===== src/rtl/loop_nest_pkg.sv =====
// Shared types and helpers for the nested-loop sequencer.
// Level i of a packed bound/count vector lives at bits [i*CNT_W +: CNT_W].
package loop_nest_pkg;

  localparam int unsigned DefLevels = 3;
  localparam int unsigned DefCntW   = 10;

  typedef enum logic {
    StIdle = 1'b0,
    StRun  = 1'b1
  } state_e;

  function automatic int unsigned field_lsb(int unsigned lvl, int unsigned cnt_w);
    return lvl * cnt_w;
  endfunction

endpackage


===== src/rtl/loop_nest_seq_if.sv =====
// Config, step and strobe bundle between the sequencer and its controller.
interface loop_nest_seq_if
  import loop_nest_pkg::*;
#(
  parameter int unsigned LEVELS = DefLevels,
  parameter int unsigned CNT_W  = DefCntW
);

  logic                    cfg_vld;
  logic                    cfg_rdy;
  logic [LEVELS*CNT_W-1:0] cfg_bound;
  logic                    abort;
  logic                    step_vld;
  logic                    step_rdy;
  logic [LEVELS*CNT_W-1:0] cnt;
  logic [LEVELS-1:0]       lvl_start;
  logic [LEVELS-1:0]       lvl_max;
  logic [LEVELS-1:0]       lvl_wrap;
  logic                    done;
  logic                    busy;

  modport master (
    output cfg_vld, cfg_bound, abort, step_vld,
    input  cfg_rdy, step_rdy, cnt, lvl_start, lvl_max, lvl_wrap, done, busy
  );

  modport slave (
    input  cfg_vld, cfg_bound, abort, step_vld,
    output cfg_rdy, step_rdy, cnt, lvl_start, lvl_max, lvl_wrap, done, busy
  );

endinterface


===== src/rtl/loop_level_cnt.sv =====
// One loop level: counts 0..bound-1 on en, wrapping to 0 after the max index.
module loop_level_cnt
  import loop_nest_pkg::*;
#(
  parameter int unsigned CNT_W = DefCntW
) (
  input  logic             clk,
  input  logic             rst,
  input  logic             clr,
  input  logic             en,
  input  logic [CNT_W-1:0] bound,
  output logic [CNT_W-1:0] cnt,
  output logic             is_max,
  output logic             wraps
);

  logic [CNT_W-1:0] cnt_q;

  assign cnt    = cnt_q;
  assign is_max = (cnt_q == bound - CNT_W'(1));
  assign wraps  = is_max & en;

  always_ff @(posedge clk) begin
    if (rst || clr) begin
      cnt_q <= '0;
    end else if (en) begin
      cnt_q <= is_max ? '0 : cnt_q + CNT_W'(1);
    end
  end

endmodule


===== src/rtl/loop_nest_seq.sv =====
// Parametrised nested-loop sequencer: captures per-level bounds, then walks the nest one
// beat per step handshake, emitting per-level start/max/wrap strobes and a done pulse.
module loop_nest_seq
  import loop_nest_pkg::*;
#(
  parameter int unsigned LEVELS = DefLevels,
  parameter int unsigned CNT_W  = DefCntW
) (
  input logic            clk,
  input logic            rst,
  loop_nest_seq_if.slave bus
);

  typedef logic [CNT_W-1:0] cnt_t;

  state_e              state_q;
  logic                cfg_rdy_q;
  logic                step_rdy_q;
  logic                busy_q;
  cnt_t [LEVELS-1:0]   bounds_q;
  cnt_t [LEVELS-1:0]   bounds_cap;
  cnt_t [LEVELS-1:0]   cnt_arr;
  logic [LEVELS-1:0]   is_max;
  logic [LEVELS-1:0]   wraps;
  logic [LEVELS-1:0]   chain;
  logic [LEVELS-1:0]   en;
  logic [LEVELS-1:0]   start_vec;
  logic                fire;
  logic                clr;
  logic                done;

  assign fire = bus.step_vld & step_rdy_q;
  // Abort still lets this cycle's strobes out, but the clear beats the count update.
  assign clr  = (state_q == StRun) & bus.abort;
  assign done = wraps[LEVELS-1];

  always_comb begin
    bounds_cap = '0;
    for (int unsigned i = 0; i < LEVELS; i++) begin
      bounds_cap[i] = bus.cfg_bound[field_lsb(i, CNT_W) +: CNT_W];
      if (bounds_cap[i] == '0) begin
        bounds_cap[i] = CNT_W'(1);
      end
    end
  end

  // Enable chain built from is_max alone so no level feeds back into its own enable.
  always_comb begin
    chain    = '0;
    en       = '0;
    chain[0] = is_max[0] & fire;
    en[0]    = fire;
    for (int unsigned i = 1; i < LEVELS; i++) begin
      chain[i] = is_max[i] & chain[i-1];
      en[i]    = chain[i-1];
    end
  end

  for (genvar g = 0; g < LEVELS; g++) begin : g_lvl
    loop_level_cnt #(
      .CNT_W (CNT_W)
    ) u_lvl (
      .clk    (clk),
      .rst    (rst),
      .clr    (clr),
      .en     (en[g]),
      .bound  (bounds_q[g]),
      .cnt    (cnt_arr[g]),
      .is_max (is_max[g]),
      .wraps  (wraps[g])
    );
    assign start_vec[g] = fire & (cnt_arr[g] == '0);
  end

  assign bus.cnt       = cnt_arr;
  assign bus.lvl_start = start_vec;
  assign bus.lvl_max   = is_max & {LEVELS{fire}};
  assign bus.lvl_wrap  = wraps;
  assign bus.done      = done;
  assign bus.cfg_rdy   = cfg_rdy_q;
  assign bus.step_rdy  = step_rdy_q;
  assign bus.busy      = busy_q;

  always_ff @(posedge clk) begin
    if (rst) begin
      state_q    <= StIdle;
      cfg_rdy_q  <= 1'b1;
      step_rdy_q <= 1'b0;
      busy_q     <= 1'b0;
      bounds_q   <= {LEVELS{CNT_W'(1)}};
    end else begin
      unique case (state_q)
        StIdle: begin
          if (bus.cfg_vld && !bus.abort) begin
            state_q    <= StRun;
            cfg_rdy_q  <= 1'b0;
            step_rdy_q <= 1'b1;
            busy_q     <= 1'b1;
            bounds_q   <= bounds_cap;
          end
        end
        StRun: begin
          if (bus.abort || done) begin
            state_q    <= StIdle;
            cfg_rdy_q  <= 1'b1;
            step_rdy_q <= 1'b0;
            busy_q     <= 1'b0;
          end
        end
        default: begin
          state_q    <= StIdle;
          cfg_rdy_q  <= 1'b1;
          step_rdy_q <= 1'b0;
          busy_q     <= 1'b0;
        end
      endcase
    end
  end

endmodule


===== src/flat_wrapper.sv =====
// flat-port wrapper written by rule: the top's interface ports become plain ports
module loop_nest_seq_flat import loop_nest_pkg::*;
#(
  parameter int unsigned LEVELS = DefLevels,
  parameter int unsigned CNT_W  = DefCntW
)
  (clk, rst, bus_cfg_vld, bus_cfg_bound, bus_abort, bus_step_vld, bus_cfg_rdy, bus_step_rdy, bus_cnt, bus_lvl_start, bus_lvl_max, bus_lvl_wrap, bus_done, bus_busy);
  loop_nest_seq_if #(.LEVELS(LEVELS), .CNT_W(CNT_W)) bus_i ();
  input logic clk;
  input logic rst;
  input wire logic [$bits(bus_i.cfg_vld)-1:0] bus_cfg_vld;
  input wire logic [$bits(bus_i.cfg_bound)-1:0] bus_cfg_bound;
  input wire logic [$bits(bus_i.abort)-1:0] bus_abort;
  input wire logic [$bits(bus_i.step_vld)-1:0] bus_step_vld;
  output wire logic [$bits(bus_i.cfg_rdy)-1:0] bus_cfg_rdy;
  output wire logic [$bits(bus_i.step_rdy)-1:0] bus_step_rdy;
  output wire logic [$bits(bus_i.cnt)-1:0] bus_cnt;
  output wire logic [$bits(bus_i.lvl_start)-1:0] bus_lvl_start;
  output wire logic [$bits(bus_i.lvl_max)-1:0] bus_lvl_max;
  output wire logic [$bits(bus_i.lvl_wrap)-1:0] bus_lvl_wrap;
  output wire logic [$bits(bus_i.done)-1:0] bus_done;
  output wire logic [$bits(bus_i.busy)-1:0] bus_busy;
  assign bus_i.cfg_vld = bus_cfg_vld;
  assign bus_i.cfg_bound = bus_cfg_bound;
  assign bus_i.abort = bus_abort;
  assign bus_i.step_vld = bus_step_vld;
  assign bus_cfg_rdy = bus_i.cfg_rdy;
  assign bus_step_rdy = bus_i.step_rdy;
  assign bus_cnt = bus_i.cnt;
  assign bus_lvl_start = bus_i.lvl_start;
  assign bus_lvl_max = bus_i.lvl_max;
  assign bus_lvl_wrap = bus_i.lvl_wrap;
  assign bus_done = bus_i.done;
  assign bus_busy = bus_i.busy;
  loop_nest_seq #(.LEVELS(LEVELS), .CNT_W(CNT_W)) u_core (.clk(clk), .rst(rst), .bus(bus_i));
endmodule

===== config.mk =====
export PLATFORM = ihp-sg13g2
export DESIGN_NAME = loop_nest_seq_flat
export DESIGN_NICKNAME = d
export VERILOG_FILES = /design/src/rtl/loop_nest_pkg.sv /design/src/rtl/loop_nest_seq_if.sv /design/src/rtl/loop_level_cnt.sv /design/src/rtl/loop_nest_seq.sv /design/src/flat_wrapper.sv
export SDC_FILE = /design/constraint.sdc
export NUM_CORES = 1
export LEC_CHECK = 0
export BUFFER_PORTS_ARGS = -buffer_cell sg13g2_buf_2
export CORE_MARGIN = 20
export CORE_UTILIZATION = 58
export CTS_BUF_LIST = sg13g2_buf_4 sg13g2_buf_8
export DETAILED_ROUTE_END_ITERATION = 6
export PLACE_DENSITY = 0.83
export REMOVE_ABC_BUFFERS = 1
export SLEW_MARGIN = 5
export SYNTH_ARGS = -nofsm -noshare
export SYNTH_HDL_FRONTEND = slang
export SYNTH_SLANG_ARGS = --single-unit

===== constraint.sdc =====
create_clock -name clk -period 1.8 [get_ports clk]
set_input_delay 0.27 -clock clk [delete_from_list [all_inputs] [get_ports clk]]
set_output_delay 0.27 -clock clk [all_outputs]
set_load 0.02 [all_outputs]

==> results of run 1 <==
## Yosys cell counts, drive strengths merged
| master | n | share of area [%] |
|---|---|---|
| a22oi | 6 | 0.90 |
| and3 | 5 | 0.88 |
| xor2 | 20 | 4.0 |
| or3 | 13 | 2.3 |
| nor2b | 15 | 1.9 |
| nand3 | 14 | 1.8 |
| and4 | 3 | 0.60 |
| or4 | 5 | 1.0 |
| nor4 | 19 | 3.2 |
| nand2b | 3 | 0.38 |
| a221oi | 3 | 0.60 |
| xnor2 | 21 | 4.2 |
| a21oi | 44 | 5.5 |
| nand3b | 5 | 0.88 |
| buf | 44 | 5.3 |
| nor2 | 37 | 3.7 |
| nand2 | 76 | 7.7 |
| nand4 | 13 | 2.0 |
| a21o | 4 | 0.70 |
| mux2 | 8 | 2.0 |
| tiehi | 1 | 0.10 |
| inv | 14 | 1.1 |
| or2 | 5 | 0.63 |
| and2 | 12 | 1.5 |
| dfrbpq | 63 | 43 |
| nor3 | 6 | 0.76 |
| o21ai | 28 | 3.5 |
## layer usage
metal | vias up | global-route usage (%) | part of all wire, %
Metal2 | 1775 | 23.7 | 54
Metal4 | 4 | 0.0987 | 4.1
Metal5 | - | 0 | 0.15
Metal1 | 1984 | - | -
Metal3 | 138 | 14.0 | 42
## stage by stage
step / setup slack, ns / instances / total power (W) / setup TNS, ns / hold WS [ns]
floorplan: -1.07 / 505 / 0.00213 / -20.11 / 0.279
global placement: 0.116 / 618 / 0.00223 / 0 / 0.307
detailed placement: -0.0466 / 618 / 0.00224 / -0.111 / 0.314
CTS: -0.190 / 649 / 0.00333 / -0.805 / 0.0960
global route: -0.337 / 657 / 0.00346 / -3.62 / 0.0804
finish: -0.250 / 657 / 0.00334 / -2.22 / 0.112
## power by group
part	switching, W	total (W)	internal [W]
clock	0.000399	0.00107	0.000671
sequential	0.0000283	0.00196	0.00194
combinational	0.000176	0.000309	0.000133
total	0.000604	0.00334	0.00274
## worst min-delay path, delay by kind of cell
kind            cells  cell delay, ns
buf+inv             1            0.06
compound gates      1            0.05
simple gates        1            0.03
## cell families (layout without fill, tap and decap cells)
group / after synthesis / count (layout) / share of synthesized area (%)
simple gates: 231 / 231 / 29.2
compound gates: 85 / 85 / 11.3
flops: 63 / 63 / 42.8
buf+inv: 58 / 166 / 6.37
xor+xnor: 41 / 41 / 8.26
mux: 8 / 8 / 2.01
other cells: 1 / 63 / 0.101
## what timing repair did
item | in CTS | in global routing
pin swaps | 11 | 7
setup buffers | 13 | 8
gates resized for setup | 20 | 23
endpoints found under the setup margin | 21 | 26
## worst paths after layout
| kind | to | start | cells after the start | slack [ns] |
|---|---|---|---|---|
| max | bus_done | u_core.bounds_q[3] | 8 | -0.25 |
| min | u_core.bounds_q[7] | bus_cfg_bound[7] | 3 | 0.11 |
| max reg2reg | u_core.g_lvl[2].u_lvl.cnt[0] | u_core.bounds_q[3] | 11 | -0.14 |
| min reg2reg | u_core.bounds_q[19] | u_core.bounds_q[19] | 2 | 0.32 |
## layout make-up
class                           instances  area, um^2
Fill cell                             514        2720
Clock inverter                          1        5.44
Tie cell                               63         457
Clock buffer                           17         392
Multi-Input combinational cell        365        3730
Timing Repair Buffer                  134        1240
Inverter                               14        79.8
Sequential cell                        63        3100
## flip-flops by register name, indices dropped and copies added (netlist names)
name                    count
u_core.bounds_q            30
u_core.bus.cfg_rdy          1
u_core.bus.step_rdy         1
u_core.g_lvl.u_lvl.cnt     30
u_core.state_q              1
==> metrics.csv, run 1 <==
metric,value,unit
MaxCap Viol Count,0,
critical path class,reg -> out,
initial antenna violation count,0,
Die H,151,um
core area,11700,um^2
Synth Cell Area,7210,um^2
routed len/inst,23.7,um
Worst VDD drop,19.0,mV
CP Max Fanout,7,
Synth cell types,31,
"CTS clk-pin slew, worst paths",0.03,ns
drt initial violations,261,
Crit-path slowest cell,or4_1,
cell area after layout,9020,um^2
fin worst setup slack,-0.250,ns
post-route antenna net violation count,0,
DP HPWL,11700,um
RSZ-0062 raised after global routing,true,
synth-to-layout area growth,25.1,%
Yosys warnings,1,
CTS Sinks,63,
DRT Pass-1 Iters,5,
clock skew,0.00479,ns
Ant. Diodes,0,
CP Cell Sequence,"or4_1, o21ai_1, nand4_1, a22oi_1, nand4_1, buf_4, nor2_2, buf_8",
vias in the first global route,3795,
Syn Area/Cell,14.8,um^2
critical path's top delay family,simple AND/OR/NAND/NOR gates,
first-pass GRT wire length,24300,um
crit path capture type,primary output,
Worst EP arrival,1.78,ns
post-layout min period,2.05,ns
CTS tree,built,
Well Taps,0,
failing checks,"fanout limit, setup timing",
share of cells above drive strength 1,20.7,%
Layout Nets,693,
Syn Inst Count,487,
"Core Util, Final",76.8,%
DR DRC count,0,
Hold WC Path Type,in -> reg,
pin count of the biggest net entering global routing,17,
total grt overflow,0,
Via density,5.94,
"Req. time, crit path",1.53,ns
CP most frequent cell,nand4_1,
Synth Register Bits,63,
max-fanout violation count,1,
Total GRT Usage,9.15,%
die width,151,um
startpoint types,flop,
initial core utilization,61.4,%
"commonest cells after routing, fill and taps aside","buf_2, nand2_1, tiehi",
Clock Latency Late Sink,0.34,ns
Vias,3901,
Worst-Margin Slew,0.277,ns
Max Root-Sink Buffers,2,
Fmax,0.488,GHz
Metal2 WL,8380,um
Lkg Pwr,226,nW
Row Count,28,
"commonest non-fill, non-tap cell in the layout",buf_2,
IO Port Bufs,77,
Boundary Pins,78,
Metal4 WL,642,um
Routed WL,15600,um
DP Area,8250,um^2
Cell Pwr Density,371,nW/um^2
Tcrit/Tclk final,114,%
final setup violation count,16,
Metal3 Wirelength,6500,um
final hold vios,0,
total CTS buffers,17,
DIE AREA,22900,um^2
Max-slew headroom,88.9,%
RePlAce Congestion,0.551,
sequential area share after synthesis,42.8,%
H-tree lvl count,4,
CP bufs+invs,2,
CTS Hold Bufs,0,
fin. max-slew vios,0,
status,"finished, violations left",
root buf cell,buf_4,
Worst path max stage delay,0.30,ns
Power figures use the tool's default switching activity.
==> run 2: changes to the inputs <==
--- a/config.mk
+++ b/config.mk
@@ -10,7 +10,7 @@
 export CORE_UTILIZATION = 58
 export CTS_BUF_LIST = sg13g2_buf_4 sg13g2_buf_8
 export DETAILED_ROUTE_END_ITERATION = 6
-export PLACE_DENSITY = 0.83
+export PLACE_DENSITY = 0.91
 export REMOVE_ABC_BUFFERS = 1
 export SLEW_MARGIN = 5
 export SYNTH_ARGS = -nofsm -noshare
==> metrics.csv, run 2 (synthesized netlist as in run 1, its figures left out) <==
metric,value,unit
status,"finished, violations left",
failing checks,"fanout limit, setup timing",
post-layout min period,2.02,ns
initial antenna violation count,0,
drt initial violations,354,
vias in the first global route,3689,
core area,11700,um^2
Worst VDD drop,3.98,mV
Boundary Pins,78,
share of cells above drive strength 1,19.3,%
Ant. Diodes,0,
final std cells w/o fill,667,
final setup violation count,13,
CP Max Fanout,7,
worst setup path startpoint,u_core.bounds_q[2],
CTS tree,built,
startpoint types,flop,
RSZ-0062 raised after global routing,true,
IO Port Bufs,77,
synth-to-layout area growth,26.1,%
Max-slew headroom,90.1,%
RePlAce Congestion,0.564,
routed len/inst,23.4,um
Well Taps,0,
pin count of the biggest net entering global routing,17,
placed insts,628,
root buf cell,buf_4,
Fmax,0.496,GHz
Metal2 Use GR,24.3,%
Worst R2R End,u_core.g_lvl[2].u_lvl.cnt[8],
R2R Setup Slk,-0.10,ns
CTS Sinks,63,
DP Worst Slack,-0.0869,ns
Tcrit/Tclk final,112,%
Row Count,28,
Vias,3929,
H-tree lvl count,4,
gr busiest metal,Metal2,
Hold WC Path Type,in -> reg,
reg2reg start,u_core.bounds_q[2],
DR DRC count,0,
CTS Hold Bufs,0,
Die H,151,um
initial core utilization,61.4,%
DRT Pass-1 Iters,4,
DP Area,8320,um^2
Clock Latency Late Sink,0.33,ns
cell area after layout,9080,um^2
die width,151,um
Worst EP arrival,1.75,ns
Metal4 Use GR,0.0592,%
first-pass GRT wire length,24000,um
critical path class,reg -> out,
total CTS buffers,17,
max-fanout violation count,1,
Final TNS setup,-1.39,ns
Via density,5.89,
Max Root-Sink Buffers,2,
DIE AREA,22900,um^2
Metal3 Track Usage GR,13.1,%
Layout Nets,703,
"CTS clk-pin slew, worst paths",0.03,ns
final hold vios,0,
"Req. time, crit path",1.53,ns
MaxCap Viol Count,0,
Total GRT Usage,9.03,%
Lkg Pwr,229,nW
DP HPWL,12000,um
fin worst setup slack,-0.216,ns
Routed WL,15600,um
end of the critical path,bus_lvl_wrap[2],
"commonest cells after routing, fill and taps aside","buf_2, nand2_1, tiehi",
Cell Pwr Density,365,nW/um^2
clock skew,0.00723,ns
crit path capture type,primary output,
post-route antenna net violation count,0,
fin. max-slew vios,0,
Worst-Margin Slew,0.248,ns
total grt overflow,0,
worst reg2reg path depth,12,
"commonest non-fill, non-tap cell in the layout",buf_2,
-- run 2: cell count changes in the layout (fill, tap and decap cells not counted), sizes merged --
cell	change
buf	+10
-- run 2: final cells by class --
class	count	area, um^2
Multi-Input combinational cell	365	3700
Sequential cell	63	3100
Fill cell	475	2650
Timing Repair Buffer	144	1340
Tie cell	63	457
Clock buffer	17	392
Inverter	14	87.1
Clock inverter	1	5.44
-- run 2: worst max-delay path, cell delays in order, from the launching register on --
cell	delay [ns]
dfrbpq_2	0.18
or4_1	0.31
nor2_2	0.11
mux2_1	0.18
a22oi_1	0.15
nand4_1	0.14
buf_4	0.11
nor2_2	0.13
buf_8	0.12
-- run 2: routing by layer --
metal / vias up / wire length [um] / part of all wire, %
Metal5: - / 11 / 0.071
Metal1: 2008 / - / -
Metal3: 170 / 6300 / 40
Metal4: 6 / 732 / 4.7
Metal2: 1745 / 8550 / 55
-- run 2: how the worst min path moves through the flow --
stage / startpoint / endpoint / slack (ns) / cells past startpoint
5_1_grt: bus_cfg_bound[8] / u_core.bounds_q[8] / 0.1 / 3
6_report: rst / u_core.bounds_q[15] / 0.12 / 2
3_3_place_gp: u_core.bounds_q[9] / u_core.bounds_q[9] / 0.30 / 2
2_1_floorplan: u_core.bounds_q[29] / u_core.bounds_q[29] / 0.28 / 2
4_1_cts: bus_cfg_bound[15] / u_core.bounds_q[15] / 0.10 / 3
3_5_place_dp: u_core.bounds_q[3] / u_core.bounds_q[3] / 0.31 / 2
-- run 2: repair_timing --
action                                  in CTS  in global routing
pin swaps                                   10                 16
gates cloned                                 0                  0
setup buffers                               13                 14
gates resized for setup                     23                 17
endpoints found under the setup margin      17                 20
hold endpoints to repair                     0                  0
-- run 2: metrics by stage --
stage	total power [W]	hold slack, ns	utilization, %
after floorplan	0.00213	0.279	-
after CTS	0.00329	0.104	76.1
final	0.00332	0.118	77.4
after detailed placement	0.00224	0.313	70.9
after global routing	0.00342	0.0980	77.4
after global placement	0.00223	0.303	70.8
-- run 2: power by group --
| part | switching [W] | internal, W |
|---|---|---|
| clock network | 0.000376 | 0.000670 |
| logic | 0.000174 | 0.000134 |
| registers | 0.0000287 | 0.00194 |
==> run 3: changes to the inputs <==
--- a/config.mk
+++ b/config.mk
@@ -5,12 +5,12 @@
 export SDC_FILE = /design/constraint.sdc
 export NUM_CORES = 1
 export LEC_CHECK = 0
-export BUFFER_PORTS_ARGS = -buffer_cell sg13g2_buf_2
 export CORE_MARGIN = 20
-export CORE_UTILIZATION = 58
+export CORE_UTILIZATION = 60
 export CTS_BUF_LIST = sg13g2_buf_4 sg13g2_buf_8
 export DETAILED_ROUTE_END_ITERATION = 6
-export PLACE_DENSITY = 0.91
+export DONT_BUFFER_PORTS = 1
+export PLACE_DENSITY = 0.86
 export REMOVE_ABC_BUFFERS = 1
 export SLEW_MARGIN = 5
 export SYNTH_ARGS = -nofsm -noshare
==> metrics.csv, run 3 (synthesized netlist as in run 1, its figures left out) <==
metric,value,unit
root buf cell,buf_4,
final hold vios,0,
sequential share of power,58.6,%
total grt overflow,0,
"Req. time, crit path",1.53,ns
Routed WL,15400,um
Max-slew headroom,90.5,%
max-fanout violation count,1,
RePlAce Congestion,0.547,
CTS Sinks,63,
FF+latch area,3100,um^2
DP HPWL,11100,um
Worst R2R End,u_core.g_lvl[2].u_lvl.cnt[4],
synth-to-layout area growth,21.3,%
DRT Pass-1 Iters,4,
Max Root-Sink Buffers,2,
"commonest cells after routing, fill and taps aside","buf_1, nand2_1, tiehi",
Pint,0.00274,W
area of the multi-input gates,3720,um^2
critical path class,reg -> out,
Hold WS,0.0319,ns
share of cells above drive strength 1,10.0,%
status,"finished, violations left",
Vias,3775,
clock skew,0.00364,ns
worst reg2reg path depth,12,
Die H,150,um
Hold WC Path Type,in -> reg,
"Power, Total",0.00334,W
H-tree lvl count,4,
post-layout min period,2.03,ns
vias in the first global route,3647,
routed len/inst,24.5,um
Via density,6.02,
end of the critical path,bus_done,
Total GRT Usage,9.53,%
Tcrit/Tclk final,113,%
Cell Pwr Density,382,nW/um^2
"CTS clk-pin slew, worst paths",0.03,ns
Logic pwr share,9.3,%
initial core utilization,62.5,%
Worst VDD drop,4.53,mV
CTS tree,built,
"commonest non-fill, non-tap cell in the layout",buf_1,
Worst-Margin Slew,0.239,ns
die width,150,um
DR DRC count,0,
IO Port Bufs,0,
final setup violation count,20,
Net Sw Frac,17.9,%
CP Max Fanout,5,
fin worst setup slack,-0.229,ns
R2R Setup Slk,-0.13,ns
failing checks,"fanout limit, setup timing",
MaxCap Viol Count,0,
fin. max-slew vios,0,
DIE AREA,22400,um^2
initial antenna violation count,0,
reg2reg start,u_core.bounds_q[0],
Worst EP arrival,1.76,ns
startpoint types,flop,
core area,11500,um^2
Fmax,0.493,GHz
Well Taps,0,
total CTS buffers,17,
first-pass GRT wire length,23600,um
Boundary Pins,78,
pin count of the biggest net entering global routing,19,
RSZ-0062 raised after global routing,true,
Lkg Pwr,224,nW
Clock Latency Late Sink,0.33,ns
NetSw,0.000599,W
worst setup path startpoint,u_core.bounds_q[0],
post-route antenna net violation count,0,
Row Count,28,
Layout Nets,663,
Final TNS setup,-2.52,ns
Ant. Diodes,0,
Clock power frac,32.1,%
crit path capture type,primary output,
Fill cells,512,
drt initial violations,226,
run 3: cell count changes in the layout (fill, tap and decap cells not counted), moves of 3 or more:
cell,delta
buf_2,-70
buf_1,+23
dlygate4sd3_1,+6
a21oi_1,-5
a21oi_2,+5
nand2_1,+3
nand2_2,-3
run 3: power by group through the flow:
| stage | Combinational (W) | Sequential (W) | Clock, W |
|---|---|---|---|
| after floorplan | 0.000157 | 0.00198 | 0 |
| after global placement | 0.000209 | 0.00197 | 0 |
| after detailed placement | 0.000217 | 0.00198 | 0 |
| after CTS | 0.000274 | 0.00196 | 0.00108 |
| after global routing | 0.000345 | 0.00196 | 0.00114 |
| final | 0.000312 | 0.00196 | 0.00107 |
run 3: metrics by stage:
stage,cells,setup slack [ns],utilization (%),cell area [um^2]
global placement,560,0.0846,66.7,7690
global route,627,-0.351,75.8,8750
floorplan,505,-1.07,-,7270
detailed placement,560,0.0178,66.7,7690
finish,627,-0.229,75.8,8750
CTS,624,-0.151,74.8,8620
run 3: layout make-up:
type                            count  area share (%)
Clock buffer                       17            4.48
Multi-Input combinational cell    365            42.6
Timing Repair Buffer              104            11.3
Sequential cell                    63            35.5
Inverter                           14           0.954
Clock inverter                      1          0.0622
Tie cell                           63            5.23
run 3: what timing repair did:
action	in CTS	in global routing
endpoints found under the setup margin	12	33
pin swaps	24	26
endpoints found under the hold margin	10	7
hold buffers	4	2
setup buffers	43	10
gates resized for setup	36	16
run 3: how the worst min path moves through the flow:
stage | to | slack, ns | start | cells past startpoint
floorplan | u_core.bounds_q[29] | 0.28 | u_core.bounds_q[29] | 2
global placement | u_core.bounds_q[19] | 0.30 | u_core.bounds_q[19] | 2
detailed placement | u_core.bounds_q[9] | 0.30 | u_core.bounds_q[9] | 2
CTS | u_core.bounds_q[26] | 0.0008 | rst | 1
global route | u_core.g_lvl[1].u_lvl.cnt[1] | 0.01 | bus_abort | 1
finish | u_core.g_lvl[1].u_lvl.cnt[1] | 0.03 | bus_abort | 1
run 3: critical path: stages, from the launching register on:
cell	delay [ns]
dfrbpq_2	0.19
or4_1	0.27
buf_1	0.10
xor2_1	0.07
a221oi_1	0.12
nor4_2	0.22
nand4_1	0.16
buf_4	0.11
nor2_2	0.08
buf_8	0.10
run 3: layer usage:
layer / vias to the layer above / track usage (%) / wire length, um
Metal1: 1941 / - / -
Metal2: 1686 / 26.0 / 8450
Metal3: 146 / 13.6 / 6170
Metal4: 2 / 0.0839 / 749
Metal5: - / 0 / 3
